--- config.mk ---
export PLATFORM = asap7
export DESIGN_NAME = bus_cycle_controller
export DESIGN_NICKNAME = d
export VERILOG_FILES = /design/src/rtl/bus_ctrl_pkg.sv /design/src/rtl/region_decoder.sv /design/src/rtl/bus_cycle_controller.sv
export SDC_FILE = /design/constraint.sdc
export NUM_CORES = 1
export LEC_CHECK = 0
export ABC_CLOCK_PERIOD_IN_PS = 382
export BUFFER_PORTS_ARGS = -buffer_cell BUFx2_ASAP7_75t_R
export CAP_MARGIN = 10
export CORE_ASPECT_RATIO = 1.25
export CORE_MARGIN = 1
export CORE_UTILIZATION = 24
export CORNER = BC
export DETAILED_ROUTE_END_ITERATION = 6
export SYNTH_ARGS = -nofsm -noshare
export SYNTH_HDL_FRONTEND = slang
export SYNTH_SLANG_ARGS = --single-unit
--- constraint.sdc ---
# times in ps, capacitances in fF
create_clock -name i_clk -period 382 [get_ports i_clk]
set_input_delay 57.3 -clock i_clk [delete_from_list [all_inputs] [get_ports i_clk]]
set_output_delay 57.3 -clock i_clk [all_outputs]
set_load 10 [all_outputs]
--- src/rtl/bus_ctrl_pkg.sv ---
// Shared types and constants for the 68030 bus-cycle controller.
package bus_ctrl_pkg;
   typedef enum logic [1:0] {IDLE, WAIT, ACK, ERR} bus_state_t;

   localparam logic [1:0] PORT8  = 2'b01;
   localparam logic [1:0] PORT16 = 2'b10;
   localparam logic [1:0] PORT32 = 2'b11;

   localparam logic [2:0] FC_CPU_SPACE = 3'b111;
   localparam logic [3:0] IACK_A_CPU   = 4'hF;

   typedef struct packed {
      logic [3:0] wst;
      logic [1:0] port;
      logic       ext;
   } region_attr_t;
endpackage

--- src/rtl/region_decoder.sv ---
// Combinational window decode of A[31:28]: per-region hits, lowest-index winner
// and the winner's attributes. The boot overlay collapses all data space onto the ROM.
module region_decoder
   import bus_ctrl_pkg::*;
#(
   parameter int                         NUM_REGIONS = 4,
   parameter int                         SEL_W       = 2,
   parameter logic [4*NUM_REGIONS-1:0]   REGION_BASE = {4'hF, 4'h8, 4'h0, 4'hE},
   parameter logic [4*NUM_REGIONS-1:0]   REGION_WAIT = 16'h2010,
   parameter logic [2*NUM_REGIONS-1:0]   REGION_PORT = 8'b01_11_11_01,
   parameter logic [NUM_REGIONS-1:0]     REGION_EXT  = 4'b0100,
   parameter int                         ROM_REGION  = 0
) (
   input  logic [3:0]             i_a_hi,
   input  logic [2:0]             i_fc,
   input  logic                   i_boot,
   output logic [NUM_REGIONS-1:0] o_hit,
   output logic [SEL_W-1:0]       o_sel,
   output logic                   o_mapped,
   output region_attr_t           o_attr
);
   logic w_cpu_space;
   assign w_cpu_space = (i_fc == FC_CPU_SPACE);

   for (genvar g = 0; g < NUM_REGIONS; g++) begin : g_hit
      assign o_hit[g] = ~w_cpu_space &
                        (i_boot ? (g == ROM_REGION) : (i_a_hi == REGION_BASE[4*g +: 4]));
   end

   assign o_mapped = |o_hit;

   always_comb begin
      o_sel  = '0;
      o_attr = '0;
      for (int i = NUM_REGIONS - 1; i >= 0; i--)
         if (o_hit[i]) o_sel = SEL_W'(i);
      for (int i = 0; i < NUM_REGIONS; i++)
         if (o_sel == SEL_W'(i))
            o_attr = '{wst: REGION_WAIT[4*i +: 4], port: REGION_PORT[2*i +: 2], ext: REGION_EXT[i]};
   end
endmodule

--- src/rtl/bus_cycle_controller.sv ---
// 68030 bus-cycle controller: region chip selects, DSACK/AVEC/BERR termination,
// bus-timeout watchdog and boot ROM overlay.
module bus_cycle_controller
   import bus_ctrl_pkg::*;
#(
   parameter int                         NUM_REGIONS    = 4,
   parameter logic [4*NUM_REGIONS-1:0]   REGION_BASE    = {4'hF, 4'h8, 4'h0, 4'hE},
   parameter logic [4*NUM_REGIONS-1:0]   REGION_WAIT    = 16'h2010,
   parameter logic [2*NUM_REGIONS-1:0]   REGION_PORT    = 8'b01_11_11_01,
   parameter logic [NUM_REGIONS-1:0]     REGION_EXT     = 4'b0100,
   parameter int                         ROM_REGION     = 0,
   parameter int                         BOOT_CYCLES    = 8,
   parameter int                         TIMEOUT_CYCLES = 255
) (
   input  logic                     i_clk,
   input  logic                     i_rst,
   input  logic [3:0]               i_a_hi,
   input  logic [2:0]               i_iack_lvl,
   input  logic [2:0]               i_fc,
   input  logic [3:0]               i_a_cpu,
   input  logic                     i_as_n,
   input  logic                     i_ds_n,
   input  logic [2*NUM_REGIONS-1:0] i_ext_dsack_n,
   input  logic [6:0]               i_vec_lvl_mask,
   output logic [NUM_REGIONS-1:0]   o_cs_n,
   output logic [1:0]               o_dsack_n,
   output logic                     o_berr_n,
   output logic                     o_avec_n,
   output logic                     o_boot
);
   localparam int SEL_W  = (NUM_REGIONS > 1) ? $clog2(NUM_REGIONS) : 1;
   localparam int BOOT_W = $clog2(BOOT_CYCLES + 2);

   logic [NUM_REGIONS-1:0] w_hit;
   logic [SEL_W-1:0]       w_sel;
   logic                   w_mapped;
   region_attr_t           w_attr;

   bus_state_t       r_state, w_state_nxt;
   logic [3:0]       r_wcnt;
   logic [7:0]       r_tcnt;
   logic [SEL_W-1:0] r_sel;
   logic [1:0]       r_port;
   logic             r_ext, r_mapped, r_iack, r_avec_ok;
   logic [1:0]       r_dsack_n, w_dsack_nxt;
   logic             r_berr_n, w_berr_nxt;
   logic             r_avec_n, w_avec_nxt;
   logic             r_as_q, r_boot;
   logic [BOOT_W-1:0] r_bcnt;

   logic       w_iack, w_avec_ok, w_term, w_tout, w_as_rise;
   logic [7:0] w_lvl_mask;
   logic [1:0] w_ext_pair;

   region_decoder #(
      .NUM_REGIONS(NUM_REGIONS), .SEL_W(SEL_W), .REGION_BASE(REGION_BASE),
      .REGION_WAIT(REGION_WAIT), .REGION_PORT(REGION_PORT), .REGION_EXT(REGION_EXT),
      .ROM_REGION(ROM_REGION)
   ) u_dec (
      .i_a_hi(i_a_hi), .i_fc(i_fc), .i_boot(r_boot),
      .o_hit(w_hit), .o_sel(w_sel), .o_mapped(w_mapped), .o_attr(w_attr)
   );

   // 8-bit internal ports also need DS_n; reset forces every select off.
   for (genvar g = 0; g < NUM_REGIONS; g++) begin : g_cs
      localparam bit DS_QUAL = (REGION_PORT[2*g +: 2] == PORT8) && !REGION_EXT[g];
      assign o_cs_n[g] = ~(w_hit[g] & (w_sel == SEL_W'(g)) & ~i_as_n & ~i_rst &
                           (~i_ds_n | ~DS_QUAL));
   end

   assign w_iack     = (i_fc == FC_CPU_SPACE) & (i_a_cpu == IACK_A_CPU);
   assign w_lvl_mask = {i_vec_lvl_mask, 1'b0};
   assign w_avec_ok  = w_lvl_mask[i_iack_lvl];
   assign w_as_rise  = i_as_n & ~r_as_q;

   always_comb begin
      w_ext_pair = 2'b11;
      for (int i = 0; i < NUM_REGIONS; i++)
         if (r_sel == SEL_W'(i)) w_ext_pair = i_ext_dsack_n[2*i +: 2];
   end

   // Internal regions terminate on the edge where the wait count reaches zero.
   assign w_term = r_iack ? r_avec_ok :
                   (r_mapped & (r_ext ? (w_ext_pair != 2'b11) : (r_wcnt <= 4'd1)));
   assign w_tout = (r_tcnt == 8'(TIMEOUT_CYCLES));

   always_ff @(posedge i_clk or posedge i_rst)
      if (i_rst) r_state <= IDLE;
      else       r_state <= w_state_nxt;

   always_comb begin
      w_state_nxt = r_state;
      case (r_state)
         IDLE:    if (!i_as_n) w_state_nxt = WAIT;
         WAIT:    if (i_as_n)       w_state_nxt = IDLE;
                  else if (w_term)  w_state_nxt = ACK;
                  else if (w_tout)  w_state_nxt = ERR;
         ACK,
         ERR:     if (i_as_n) w_state_nxt = IDLE;
         default: w_state_nxt = IDLE;
      endcase
   end

   always_comb begin
      w_dsack_nxt = r_dsack_n;
      w_berr_nxt  = r_berr_n;
      w_avec_nxt  = r_avec_n;
      case (r_state)
         WAIT:
            if (!i_as_n && w_term) begin
               if (r_iack) w_avec_nxt  = 1'b0;
               else        w_dsack_nxt = r_ext ? w_ext_pair : ~r_port;
            end else if (!i_as_n && w_tout) begin
               w_berr_nxt = 1'b0;
            end
         ACK,
         ERR:
            if (i_as_n) begin
               w_dsack_nxt = 2'b11;
               w_berr_nxt  = 1'b1;
               w_avec_nxt  = 1'b1;
            end
         default: begin
            w_dsack_nxt = 2'b11;
            w_berr_nxt  = 1'b1;
            w_avec_nxt  = 1'b1;
         end
      endcase
   end

   always_ff @(posedge i_clk or posedge i_rst)
      if (i_rst) begin
         r_dsack_n <= 2'b11;
         r_berr_n  <= 1'b1;
         r_avec_n  <= 1'b1;
      end else begin
         r_dsack_n <= w_dsack_nxt;
         r_berr_n  <= w_berr_nxt;
         r_avec_n  <= w_avec_nxt;
      end

   // Cycle attributes are captured at AS_n fall so mid-cycle decode changes are ignored.
   always_ff @(posedge i_clk or posedge i_rst)
      if (i_rst) begin
         r_wcnt    <= '0;
         r_tcnt    <= '0;
         r_sel     <= '0;
         r_port    <= '0;
         r_ext     <= 1'b0;
         r_mapped  <= 1'b0;
         r_iack    <= 1'b0;
         r_avec_ok <= 1'b0;
      end else if (r_state == IDLE && !i_as_n) begin
         r_wcnt    <= w_attr.wst;
         r_tcnt    <= '0;
         r_sel     <= w_sel;
         r_port    <= w_attr.port;
         r_ext     <= w_attr.ext;
         r_mapped  <= w_mapped;
         r_iack    <= w_iack;
         r_avec_ok <= w_avec_ok;
      end else if (r_state == WAIT) begin
         if (r_wcnt != 4'd0)  r_wcnt <= r_wcnt - 4'd1;
         if (r_tcnt != 8'hFF) r_tcnt <= r_tcnt + 8'd1;
      end

   always_ff @(posedge i_clk or posedge i_rst)
      if (i_rst) begin
         r_as_q <= 1'b1;
         r_boot <= 1'b1;
         r_bcnt <= '0;
      end else begin
         r_as_q <= i_as_n;
         if (r_boot && w_as_rise) begin
            r_bcnt <= r_bcnt + 1'b1;
            if (r_bcnt == BOOT_W'(BOOT_CYCLES - 1)) r_boot <= 1'b0;
         end
      end

   assign o_dsack_n = r_dsack_n;
   assign o_berr_n  = r_berr_n;
   assign o_avec_n  = r_avec_n;
   assign o_boot    = r_boot;
endmodule

--- asap7_excerpts/config.mk ---
# Some lines of asap7/config.mk
# The design's config.mk overrides what is set with ?=.
export DONT_USE_CELLS          = *x1p*_ASAP7* *xp*_ASAP7*
export DONT_USE_CELLS          += SDF* ICG*
export PLACE_DENSITY ?= 0.60
export MIN_ROUTING_LAYER       ?= M2
export MIN_CLK_ROUTING_LAYER   ?= M4
export MAX_ROUTING_LAYER       ?= M7
--- asap7_excerpts/tech.lef ---
# Some lines of asap7/lef/asap7_tech_1x_201209.lef
LAYER M1
  TYPE ROUTING ;
  DIRECTION VERTICAL ;
  PITCH 0.036 ;
  WIDTH 0.018 ;
END M1
LAYER M2
  TYPE ROUTING ;
  DIRECTION HORIZONTAL ;
  WIDTH 0.018 ;
  PITCH 0.045 0.036 ;
END M2
LAYER M3
  TYPE ROUTING ;
  DIRECTION VERTICAL ;
  PITCH 0.036 ;
  WIDTH 0.018 ;
END M3
LAYER M4
  TYPE ROUTING ;
  DIRECTION HORIZONTAL ;
  PITCH 0.048 ;
  WIDTH 0.024 ;
END M4
LAYER M5
  TYPE ROUTING ;
  DIRECTION VERTICAL ;
  PITCH 0.048 ;
  WIDTH 0.024 ;
END M5
LAYER M6
  TYPE ROUTING ;
  DIRECTION HORIZONTAL ;
  PITCH 0.064 ;
  WIDTH 0.032 ;
END M6
LAYER M7
  TYPE ROUTING ;
  DIRECTION VERTICAL ;
  PITCH 0.064 ;
  WIDTH 0.032 ;
  TYPE ROUTING ;
  DIRECTION VERTICAL ;
END M7
# Some lines of asap7/lef/asap7sc7p5t_28_R_1x_220121a.lef
SITE asap7sc7p5t
  CLASS CORE ;
  SIZE 0.054 BY 0.270 ;
END asap7sc7p5t
--- asap7_excerpts/setRC.tcl ---
# Some lines of asap7/setRC.tcl
# Resistance in kohm and capacitance in fF, per um of wire. Final timing uses extracted values instead.
set_layer_rc -layer M2 -resistance 4.62311E-02 -capacitance 1.84542E-01
set_layer_rc -layer M3 -resistance 3.63251E-02 -capacitance 1.53955E-01
set_layer_rc -layer M4 -resistance 2.03083E-02 -capacitance 1.89434E-01
set_layer_rc -layer M5 -resistance 1.93005E-02 -capacitance 1.71593E-01
set_layer_rc -layer M6 -resistance 1.18619E-02 -capacitance 1.76146E-01
set_layer_rc -layer M7 -resistance 1.25311E-02 -capacitance 1.47030E-01
set_wire_rc -signal -resistance 3.23151E-02 -capacitance 1.73323E-01
set_wire_rc -clock -resistance 5.13971E-02 -capacitance 1.44549E-01
--- asap7_excerpts/cells.lib ---
/* Excerpt of the cell library that the flow read, with its values unchanged. It holds, for a
   selection of cell families, the type with the most total area after synthesis of run 1. Some
   cells of the worst setup path after synthesis of run 1 are included. Delay tables are given for
   some arcs of that path, cut to the rows and columns near its slews and loads. Further tables are
   examples, with their first few index points only. All files have the units and conditions of the
   first. Everything else is left out. */
/* asap7/lib/NLDM/asap7sc7p5t_INVBUF_RVT_FF_nldm_220122.lib.gz */
library (asap7sc7p5t_INVBUF_RVT_FF_nldm_211120) {
  delay_model : table_lookup;
  capacitive_load_unit (1,ff);
  leakage_power_unit : "1pW";
  time_unit : "1ps";
  voltage_unit : "1V";
  nom_temperature : 0;
  nom_voltage : 0.77;
  operating_conditions (PVT_0P77V_0C) {
    process : 1;
    temperature : 0;
    voltage : 0.77;
  }
  lu_table_template (delay_template_7x7_x1) {
    variable_1 : input_net_transition;
    variable_2 : total_output_net_capacitance;
  }
  cell (INVx1_ASAP7_75t_R) {
    area : 0.04374;
    leakage_power () {
      value : 32.6162;
    }
    pin (Y) {
      direction : output;
      function : "!A";
      timing () {
        related_pin : "A";
        timing_sense : negative_unate;
        timing_type : combinational;
        cell_fall (delay_template_7x7_x1) {
          index_1 ("20, 40");
          index_2 ("5.76, 11.52");
          values ( \
            "21.2492, 34.4354", \
            "27.2499, 40.9069" \
          );
        }
      }
    }
    pin (A) {
      direction : input;
      capacitance : 0.683716;
    }
  }
}
/* asap7/lib/NLDM/asap7sc7p5t_SIMPLE_RVT_FF_nldm_211120.lib.gz */
library (asap7sc7p5t_SIMPLE_RVT_FF_nldm_250407) {
  lu_table_template (delay_template_7x7) {
    variable_1 : input_net_transition;
    variable_2 : total_output_net_capacitance;
  }
  power_lut_template (power_template_7x7) {
    variable_1 : input_transition_time;
    variable_2 : total_output_net_capacitance;
  }
  cell (AND2x2_ASAP7_75t_R) {
    area : 0.08748;
    cell_leakage_power : 91.3895;
    leakage_power () {
      value : 91.3895;
    }
    pin (Y) {
      direction : output;
      function : "(A * B)";
      internal_power () {
        related_pin : "B";
        rise_power (power_template_7x7) {
          index_1 ("5, 10");
          index_2 ("1.44, 2.88, 5.76");
          values ( \
            "0.577474, 0.596758, 0.615319", \
            "0.568742, 0.585598, 0.606037" \
          );
        }
      }
    }
    pin (A) {
      direction : input;
      capacitance : 0.565527;
    }
    pin (B) {
      direction : input;
      capacitance : 0.577011;
    }
  }
  cell (NAND2x1_ASAP7_75t_R) {
    area : 0.08748;
    cell_leakage_power : 73.0228;
    leakage_power () {
      value : 73.0228;
    }
    pin (Y) {
      direction : output;
      function : "(!A) + (!B)";
    }
    pin (A) {
      direction : input;
      capacitance : 1.07898;
    }
    pin (B) {
      direction : input;
      capacitance : 1.08055;
    }
  }
  cell (OR2x2_ASAP7_75t_R) {
    area : 0.08748;
    pin (Y) {
      direction : output;
      function : "(A) + (B)";
      timing () {
        related_pin : "A";
        timing_sense : positive_unate;
        timing_type : combinational;
        cell_fall (delay_template_7x7) {
          index_1 ("40, 80");
          index_2 ("1.44, 2.88");
          values ( \
            "23.4809, 26.0188", \
            "28.4383, 31.1127" \
          );
        }
      }
    }
    pin (A) {
      direction : input;
      capacitance : 0.574119;
    }
    pin (B) {
      direction : input;
      capacitance : 0.572042;
    }
  }
  cell (OR3x1_ASAP7_75t_R) {
    area : 0.08748;
    cell_leakage_power : 72.8067;
    leakage_power () {
      value : 72.8067;
    }
    pin (Y) {
      direction : output;
      function : "(A) + (B) + (C)";
      timing () {
        related_pin : "B";
        timing_sense : positive_unate;
        timing_type : combinational;
        cell_fall (delay_template_7x7) {
          index_1 ("10, 20");
          index_2 ("0.72, 1.44");
          values ( \
            "20.2748, 22.8326", \
            "22.4748, 25.0305" \
          );
        }
      }
    }
    pin (A) {
      direction : input;
      capacitance : 0.653695;
    }
    pin (B) {
      direction : input;
      capacitance : 0.613187;
    }
    pin (C) {
      direction : input;
      capacitance : 0.646268;
    }
  }
  cell (OR4x1_ASAP7_75t_R) {
    area : 0.10206;
    pin (Y) {
      direction : output;
      function : "(A) + (B) + (C) + (D)";
      timing () {
        related_pin : "D";
        timing_sense : positive_unate;
        timing_type : combinational;
        cell_fall (delay_template_7x7) {
          index_1 ("5, 10, 20");
          index_2 ("5.76, 11.52, 23.04");
          values ( \
            "40.9857, 55.1036, 82.0395", \
            "41.7729, 55.8902, 82.8226", \
            "43.2724, 57.4055, 84.3501" \
          );
        }
      }
    }
    pin (A) {
      direction : input;
      capacitance : 0.65693;
    }
    pin (B) {
      direction : input;
      capacitance : 0.613645;
    }
    pin (C) {
      direction : input;
      capacitance : 0.612334;
    }
    pin (D) {
      direction : input;
      capacitance : 0.630443;
    }
  }
}
/* asap7/lib/NLDM/asap7sc7p5t_SEQ_RVT_FF_nldm_220123.lib */
library (asap7sc7p5t_SEQ_RVT_FF_nldm_220123) {
  lu_table_template (delay_template_7x7) {
    variable_1 : input_net_transition;
    variable_2 : total_output_net_capacitance;
  }
  power_lut_template (passive_power_template_7x1) {
    variable_1 : input_transition_time;
  }
  cell (DFFASRHQNx1_ASAP7_75t_R) {
    area : 0.37908;
    leakage_power () {
      value : 190.671;
    }
    pin (QN) {
      direction : output;
      function : "IQN";
      timing () {
        related_pin : "CLK";
        timing_sense : non_unate;
        timing_type : rising_edge;
        cell_rise (delay_template_7x7) {
          index_1 ("5, 10");
          index_2 ("2.88, 5.76, 11.52");
          values ( \
            "46.3054, 55.9834, 72.4464", \
            "47.8334, 57.5094, 74.0094" \
          );
        }
      }
    }
    pin (CLK) {
      direction : input;
      capacitance : 0.503152;
      internal_power () {
        when : "(!D * !RESETN * !SETN * !QN)";
        rise_power (passive_power_template_7x1) {
          index_1 ("5, 10, 20");
          values ( \
            "0.3345, 0.32966, 0.324972" \
          );
        }
      }
    }
    pin (D) {
      direction : input;
      capacitance : 0.623429;
    }
    pin (RESETN) {
      direction : input;
      capacitance : 0.802909;
    }
    pin (SETN) {
      direction : input;
      capacitance : 1.16446;
    }
    ff (IQN,IQNN) {
      clear : "!SETN";
      clocked_on : "CLK";
      next_state : "!D";
      preset : "!RESETN";
    }
  }
}
; Yosys cells after proc, flatten, opt, wreduce, memory -nomap -nowiden
; Cells that the tools add are included.
; Widths: inputs -> output; s select.
[op_classes]
n_eq_ne = 26
magnitude_cmp = 2
muxes = 44
reduce_logical = 22
addsub = 3
bitwise_logic = 31
[ops]
columns = operator, n
row1 = $mux 2, 18
row2 = $mux 8, 3
row3 = $and 1x1->1, 21
row4 = $mux 4, 5
row5 = $eq 4x4->1 const B, 4
row6 = $ne 2x2->1 const B, 8
row7 = $eq 2x2->1 const B, 6
row8 = $mux 1, 12
row9 = $reduce_and 3->1, 4
row10 = $not 1->1, 9
row11 = $add 8x1->8 const B, 1
row12 = $eq 8x8->1 const B, 1
row13 = $ne 8x8->1 const B, 1
row14 = $eq 2x1->1 const B, 3
row15 = $logic_not 2->1, 3
row16 = $pmux 2 s3, 1
row17 = $reduce_and 2->1, 3
row18 = $reduce_bool 2->1, 3
row19 = $mux 5, 1
row20 = $add 4x1->4 const B, 1
row21 = $eq 4x3->1 const B, 1
row22 = $le 4x1->1 const B, 1
row23 = $logic_and 1x1->1, 4
row24 = $logic_not 4->1, 1
row25 = 12 further kinds, 13
[word_totals]
elab_cells = 143
reg_bits = 32
inputBits = 33
output_inout_bits = 9

; Depth between registers and ports, before layout
; Gate-level depths: netlist of run 1.
[logic_depth]
depth_word = 13
ltp_mapped = 6
depth_no_buf = 6

; By module
; A second synthesis of run 1 with hierarchy kept.
[hier_totals]
hier_cells = 222
area_unflattened_um2 = 29.204
[modules_own_cells]
columns = mod, area_each_um2, cells_per_inst, n_inst
row1 = bus_cycle_controller, 26.652, 193, 1
row2 = region_decoder, 2.552, 29, 1

; Worst setup path before layout of run 1
; Ideal clock, no wire load.
[synth_path]
path_type = reg-to-output
startpoint = register r_boot (netlist: o_boot)
endpoint = output port o_cs_n[3]
t_required_ps = 324.7
path_slack_ps = 140.1
t_arrival_ps = 184.6
stages_incl_launch_ff = 5
cell_sequence = DFFASRHQNx1 -> INVx1 -> OR2x2 -> OR3x1 -> OR4x1
[synth_via]
elab_chain_len = 12
word_cells_on_any_way = 18
cone_classes = eq/ne (1) / mux (8) / bitwise (9)
[synth_rtl]
columns = item, line_no
row1 = start: declaration, bus_cycle_controller.sv:48  ; logic r_as_q, r_boot;
row2 = start signal: assignment, bus_cycle_controller.sv:170  ; r_boot <= 1'b1;
row3 = start signal: assignment, bus_cycle_controller.sv:176  ; if (r_bcnt == BOOT_W'(BOOT_CYCLES - 1)) r_boot <= 1'b0;
row4 = $mux 1, region_decoder.sv:27  ; (i_boot ? (g == ROM_REGION) : (i_a_hi == REGION_BASE[4*g +: 4]));
row5 = $and 1x1->1, region_decoder.sv:26  ; assign o_hit[g] = ~w_cpu_space &
row6 = $mux 2 (4 in a row), region_decoder.sv:36  ; if (o_hit[i]) o_sel = SEL_W'(i);
row7 = $eq 2x2->1, bus_cycle_controller.sv:67  ; assign o_cs_n[g] = ~(w_hit[g] & (w_sel == SEL_W'(g)) & ~i_as_n & ~i_rst &
row8 = $and 1x1->1 * (4 in a row), bus_cycle_controller.sv:67
row9 = $not 1->1 *, bus_cycle_controller.sv:67
row10 = end: declaration, bus_cycle_controller.sv:25  ; output logic [NUM_REGIONS-1:0] o_cs_n,
; Mark *: on every way between the ends. The rest lies on a longest branch, timed or not.

; Worst setup path in the final report of run 1
[layout_path]
startpoint = register r_boot (netlist: o_boot)
endpoint = output port o_cs_n[1]
[layout_via]
elab_chain_len = 11
word_cells_on_any_way = 17
cone_classes = eq/ne (1) / mux (8) / bitwise (8)
[layout_rtl]
columns = item, line_no
row1 = $mux 1, region_decoder.sv:27
row2 = $and 1x1->1, region_decoder.sv:26
row3 = $mux 2 (4 in a row), region_decoder.sv:36
row4 = $eq 2x1->1, bus_cycle_controller.sv:67
row5 = $and 1x1->1 * (3 in a row), bus_cycle_controller.sv:67
row6 = $not 1->1 *, bus_cycle_controller.sv:67
; Marks and branches as above.

; The excerpt's cells in the synthesized netlist of run 1
[synth_cells_by_type]
columns = lib_cell, n, area_um2
row1 = DFFASRHQNx1, 32, 12.131
row2 = AND2x2, 13, 1.137
row3 = NAND2x1, 13, 1.137
row4 = INVx1, 25, 1.094
row5 = OR3x1, 12, 1.050
row6 = OR2x2, 4, 0.350
row7 = OR4x1, 1, 0.102
row8 = types not in the excerpt (25), 90, 9.856
row9 = all cells, 190, 26.856

; Slew, load and delay along the worst setup path after synthesis of run 1
; Ideal clock, no wire load.
[synth_launch]
path_type = reg-to-output
launch_clock_arrival_ps = 0.0
[synth_path_arcs]
columns = lib_cell, pins, edge_in_out, input_slew_ps, fanout, load_cap_fF, cell_delay_ps, out_arrival_ps
row1 = DFFASRHQNx1, CLK -> QN, rise -> rise, 0.0, 4, 3.21, 45.9, 45.9
row2 = INVx1, A -> Y, rise -> fall, 29.3, 3, 11.23, 36.8, 82.7
row3 = OR2x2, A -> Y, fall -> fall, 58.0, 3, 2.32, 27.3, 110.0
row4 = OR3x1, B -> Y, fall -> fall, 11.3, 2, 1.21, 22.3, 132.3
row5 = OR4x1, D -> Y, fall -> fall, 11.0, 1, 10.00, 52.3, 184.6
[synth_capture]
t_arrival_ps = 184.6
t_required_ps = 324.7
path_slack_ps = 140.1

==> results of run 1 <==
## cell usage after synthesis, types with 2 or more instances
master / n / share of area [%]
NOR2x1: 11 / 3.6
AO221x1: 2 / 1.1
XOR2x2: 2 / 1.2
OR3x2: 2 / 0.76
AND3x1: 11 / 3.6
AND2x2: 13 / 4.2
OA21x2: 7 / 2.7
NAND3x1: 2 / 1.2
BUFx2: 3 / 0.81
DFFASRHQNx1: 32 / 45
AOI22x1: 3 / 1.6
INVx1: 25 / 4.1
XNOR2x2: 2 / 1.2
NAND2x1: 13 / 4.2
OA211x2: 8 / 3.5
BUFx4f: 2 / 0.87
XOR2x1: 2 / 1.3
OR5x1: 2 / 0.87
AOI21x1: 7 / 3.0
AND5x1: 2 / 0.87
OR3x1: 12 / 3.9
OR2x2: 4 / 1.3
AO21x1: 11 / 3.6
OAI21x1: 4 / 1.7
## stage by stage
stage          power, W  setup slack [ps]  cells  utilization [%]  hold WS (ps)
6_report       0.000547               114    352             31.3          22.5
5_1_grt        0.000568               108    352             31.3          21.0
4_1_cts        0.000550               113    352             31.3          21.8
3_5_place_dp   0.000465               141    344             30.6          37.6
3_3_place_gp   0.000463               142    344             30.6          37.3
2_1_floorplan  0.000434               140    221                -          36.0
## per-layer routing
layer | vias up | track usage [%]
M2 | 1053 | 8.00
M6 | 0 | 0
M4 | 21 | 2.02
M3 | 80 | 7.86
M7 | - | 0
M5 | 0 | 1.93
M1 | 756 | -
## final cells by class
cell class | count | area (um2) | area share [%]
clock inverters | 3 | 0.262 | 0.769
inverters | 26 | 1.15 | 3.38
clock buffers | 5 | 0.510 | 1.50
flip-flops and latches | 32 | 12.1 | 35.6
tie cells | 32 | 1.40 | 4.10
repair buffers | 42 | 3.08 | 9.02
well taps | 86 | 2.51 | 7.35
multi-input cells | 126 | 13.1 | 38.3
## worst max-delay path, delay by kind of cell (launching register included)
| family | cells | cell delay, ps |
|---|---|---|
| AND/OR/NAND/NOR | 3 | 71 |
| buffers and inverters | 2 | 41 |
| flip-flops | 1 | 55 |
## sequential cells by signal (all words and copies together), names as in the netlist, 2 cells and up
signal / flops
r_sel: 2
r_wcnt: 4
r_bcnt: 4
o_dsack_n: 2
r_state: 2
r_port: 2
r_tcnt: 8
## path summary, 6_finish.rpt
check | slack (ps) | endpoint | cells past startpoint | start
setup / recovery | 114 | o_cs_n[1] | 5 | o_boot
hold / removal | 22 | r_as_q | 1 | i_as_n
setup reg to reg | 173 | r_wcnt[1] | 4 | r_state[1]
hold reg to reg | 38 | r_port[0] | 1 | r_port[0]
max in group asynchronous | 264 | o_dsack_n[0] | 3 | i_rst
min in group asynchronous | 36 | r_bcnt[0] | 2 | i_rst
## logic make-up (layout without fill, tap and decap cells)
family / after synthesis / after routing / share of synthesized area [%]
xor+xnor: 6 / 6 / 3.69
other cells: 1 / 32 / 0.163
compound gates: 45 / 45 / 19.1
buf+inv: 31 / 76 / 5.97
simple gates: 75 / 75 / 25.9
flops: 32 / 32 / 45.2
## power breakdown
part / switching (W) / internal (W) / leakage, nW / total (W)
Combinational: 0.000134 / 0.000120 / 12.2 / 0.000254
Clock: 0.0000504 / 0.0000365 / 0.576 / 0.0000868
Sequential: 0.0000450 / 0.000161 / 3.63 / 0.000206
==> results.cfg, run 1 <==
[yosys]
synth_seq_cells = 32
netlist-cell-type-count = 32
avgSynthCellArea_um2 = 0.141
synthArstFlopShare_pct = 100
syn_inst = 190
yosysSeqAreaShare_pct = 45.2
syn_area_um2 = 26.9
yosysWarningCount = 1
synth_ff_type = DFFASRHQNx1

[floorplanning]
core_area_um2 = 109
start_util_pct = 24.6
die_x_um = 11.5
die_h_um = 13.8
io_pins = 42
dieArea_um2 = 158
row_count = 43

[clock_tree]
cts_resized = 0
cts_buffer_depth = 2
path_clk_slew_ps = 18
numCtsBuffers = 5
cts_root_buf = BUFx4
cts_setup_buffers = 0
h-tree-depth = 2
cts_tree = built
clock_sinks = 32
ctsHoldBuffers = 0
clk_latency_ps = 42

[power_and_ir_drop]
p_per_area_nw_per_um2 = 16000
max-vdd-ir-drop_uv = 3170
leakage_nw = 16.4

[timing]
hold_viol_final = 0
clock_skew_ps = 3.07
min_period_over_period_pct = 70.2
max_freq_mhz = 3730
rsz0062_at_grt = false
period_needed_ps = 268
tns_ps = 0
setup_viol = 0
relSlewSlack_pct = 72.0
worst_slew_pin_slew_ps = 89.6
slew_viol_final = 0

[flow_run]
cap_violations = 0

[drt]
routed_via_density = 5.43
wl_m2_um = 183
m3_length_um = 246
drtPass1Iterations = 3
drc_errors = 0
wl_m4_um = 46
wl_per_cell_um = 1.43
ant_nets = 0
drt_iter0_markers = 18
vias = 1910
top_layer = M5
drt_wl_total_um = 502

[worst_setup_path]
crit_path_cell_trace = INVx1 > OR2x2 > OR3x1 > OR3x1 > BUFx2
crit_slowest_cell = DFFASRHQNx1
start_kind = flop
cpPeakStageDelay_ps = 55
worst-setup-path-type = flop to primary output
critPathMaxFanout = 4
crit_path_frequent_cell = OR3x1
crit_arrival_ps = 211
crit_required_ps = 325
endpoint_kind = primary output

[placement]
port_buffers = 41
place_area_um2 = 33.3
hpwl_um = 402
routabilityCongestion = 0.527

[grt]
grt_pass1_vias = 1859
grt_util_all_layers_pct = 4.03
grt_max_degree = 21
grt.overflow.total = 0
grt_pass1_wl_um = 835

[hold_path]
hold_class = primary input to flop

[cells_and_area]
nFillCells = 555
fin_area_um2 = 34.1
antenna_cells = 0
layout-drive-gt1-share_pct = 35.0
final_common_cell = BUFx2
synthToLayoutAreaGrowth_pct = 27.0
nets = 298
mostFrequentLayoutCells = BUFx2 (41), DFFASRHQNx1 (32), TIEHIx1 (32)

[status]
status = finished clean
No activity file was read; power rests on OpenSTA's default activity.
==> run 2, diff against run 1 <==
--- a/config.mk
+++ b/config.mk
@@ -5,7 +5,7 @@
 export SDC_FILE = /design/constraint.sdc
 export NUM_CORES = 1
 export LEC_CHECK = 0
-export ABC_CLOCK_PERIOD_IN_PS = 382
+export ABC_CLOCK_PERIOD_IN_PS = 271
 export BUFFER_PORTS_ARGS = -buffer_cell BUFx2_ASAP7_75t_R
 export CAP_MARGIN = 10
 export CORE_ASPECT_RATIO = 1.25
==> constraint.sdc (replaced) <==
# times in ps, capacitances in fF
create_clock -name i_clk -period 271 [get_ports i_clk]
set_input_delay 40.65 -clock i_clk [delete_from_list [all_inputs] [get_ports i_clk]]
set_output_delay 40.65 -clock i_clk [all_outputs]
set_load 10 [all_outputs]
==> run 2 against run 1 <==
Clock skew decreased by 0.91 ps; final area increased by 0.56%; global-route usage decreased by 0.14 points; combinational power increased by 42%; via count decreased by 0.26%.
==> results.cfg, run 2 (synthesis gave the netlist of run 1 again) <==
[status]
status = finished clean

[drt]
wl_m2_um = 177
wl_m4_um = 48
vias = 1905
m3_length_um = 239
drt_wl_total_um = 490
routed_via_density = 5.41
drc_errors = 0
drt_iter0_markers = 35
drtPass1Iterations = 2
wl_per_cell_um = 1.39
ant_nets = 0

[placement]
port_buffers = 41
hpwl_um = 394
routabilityCongestion = 0.527
place_area_um2 = 33.5

[cells_and_area]
mostFrequentLayoutCells = BUFx2 (42), DFFASRHQNx1 (32), TIEHIx1 (32)
seq_area_um2 = 12.1
antenna_cells = 0
synthToLayoutAreaGrowth_pct = 27.7
final_common_cell = BUFx2
largest_registers = r_tcnt (8), r_bcnt (4), r_wcnt (4)
layout-drive-gt1-share_pct = 35.0
multi_input_area_um2 = 13.1
nets = 299
largest_reg_flops = 8
top_register = r_tcnt
fin_area_um2 = 34.3
nFillCells = 563

[grt]
grt_pass1_wl_um = 810
grt_util_all_layers_pct = 3.88
grt_pass1_vias = 1877
grt_max_degree = 21
grt.overflow.total = 0

[worst_setup_path]
crit_path_cell_trace = INVx1 > OR2x2 > OR3x1 > OR3x1 > BUFx2
ff2ff_path_depth = 6
worst-setup-path-type = flop to primary output
cpPeakStageDelay_ps = 52
crit_arrival_ps = 205
ff2ff_setup_slack_ps = 65
crit_slowest_cell = DFFASRHQNx1
start_kind = flop
rr_startpoint = r_tcnt[1]
critPathMaxFanout = 4
rr_endpoint = r_tcnt[1]
setup.worst_path.end = o_cs_n[1]
crit_required_ps = 230
endpoint_kind = primary output
cp-startpoint = o_boot
crit_path_frequent_cell = OR3x1

[timing]
hold_viol_final = 0
worst_slew_pin_slew_ps = 86.3
tns_ps = 0
clock_skew_ps = 2.16
rsz0062_at_grt = false
setup_viol = 0
min_period_over_period_pct = 90.6
period_needed_ps = 246
max_freq_mhz = 4070
relSlewSlack_pct = 73.0
slew_viol_final = 0

[clock_tree]
numCtsBuffers = 5
ctsHoldBuffers = 0
clock_sinks = 32
h-tree-depth = 2
cts_buffer_depth = 2
cts_tree = built
path_clk_slew_ps = 14
cts_root_buf = BUFx4
clk_latency_ps = 40
cts_setup_buffers = 0
cts_resized = 0

[power_and_ir_drop]
p_per_area_nw_per_um2 = 22800
max-vdd-ir-drop_uv = 5330
leakage_nw = 16.7

[floorplanning]
core_area_um2 = 109
io_pins = 42
start_util_pct = 24.6
dieArea_um2 = 158
die_x_um = 11.5
row_count = 43
die_h_um = 13.8

[flow_run]
cap_violations = 0

[hold_path]
hold_class = primary input to flop
-- run 2: cell types whose count changed in the layout (fill, tap and decap cells not counted), sizes merged --
| cell | previous run | this run |
|---|---|---|
| BUF | 47 | 50 |
| INV | 29 | 26 |
-- run 2: layout make-up --
type | instances | share of cell area, %
timing repair buffer | 43 | 9.39
tap | 86 | 7.31
multi-input combinational | 126 | 38.1
clock buffer | 7 | 2.38
inverter | 26 | 3.36
sequential | 32 | 35.4
tie | 32 | 4.08
-- run 2: worst min-delay path by stage --
| stage | from | end | slack, ps | cells after the start |
|---|---|---|---|---|
| 2_1_floorplan | i_as_n | r_as_q | 31 | 0 |
| 3_3_place_gp | r_port[0] | r_port[0] | 37 | 1 |
| 3_5_place_dp | r_port[0] | r_port[0] | 38 | 1 |
| 4_1_cts | i_as_n | r_as_q | 8 | 1 |
| 5_1_grt | i_as_n | r_as_q | 7 | 1 |
| 6_report | i_as_n | r_as_q | 8 | 1 |
-- run 2: routing by layer --
layer / vias up / share of wire (%) / global-route usage, %
M7: - / 0 / 0
M6: 0 / 0 / 0
M5: 0 / 4.9 / 1.78
M4: 24 / 9.8 / 1.92
M3: 90 / 49 / 7.73
M2: 1033 / 36 / 7.66
M1: 758 / - / -
-- run 2: stage by stage --
| stage | utilization, % | setup slack [ps] | cells | power [W] | hold WS, ps |
|---|---|---|---|---|---|
| 2_1_floorplan | - | 45.8 | 221 | 0.000611 | 30.7 |
| 3_3_place_gp | 30.7 | 63.7 | 345 | 0.000654 | 37.5 |
| 3_5_place_dp | 30.7 | 62.9 | 345 | 0.000657 | 37.6 |
| 4_1_cts | 31.4 | 24.5 | 352 | 0.000787 | 7.77 |
| 5_1_grt | 31.4 | 19.4 | 352 | 0.000811 | 6.78 |
| 6_report | 31.4 | 25.4 | 352 | 0.000783 | 8.06 |
-- run 2: report_power, final --
part | internal (W) | switching [W] | total, W
Sequential | 0.000227 | 0.0000630 | 0.000290
Combinational | 0.000172 | 0.000189 | 0.000361
Clock | 0.0000736 | 0.0000579 | 0.000131
Total | 0.000472 | 0.000310 | 0.000783
-- run 2: critical path: cells and delay by family, from the launching register on --
family / cells / cell delay [ps]
AND/OR/NAND/NOR: 3 / 71
flip-flops: 1 / 52
buffers and inverters: 2 / 40
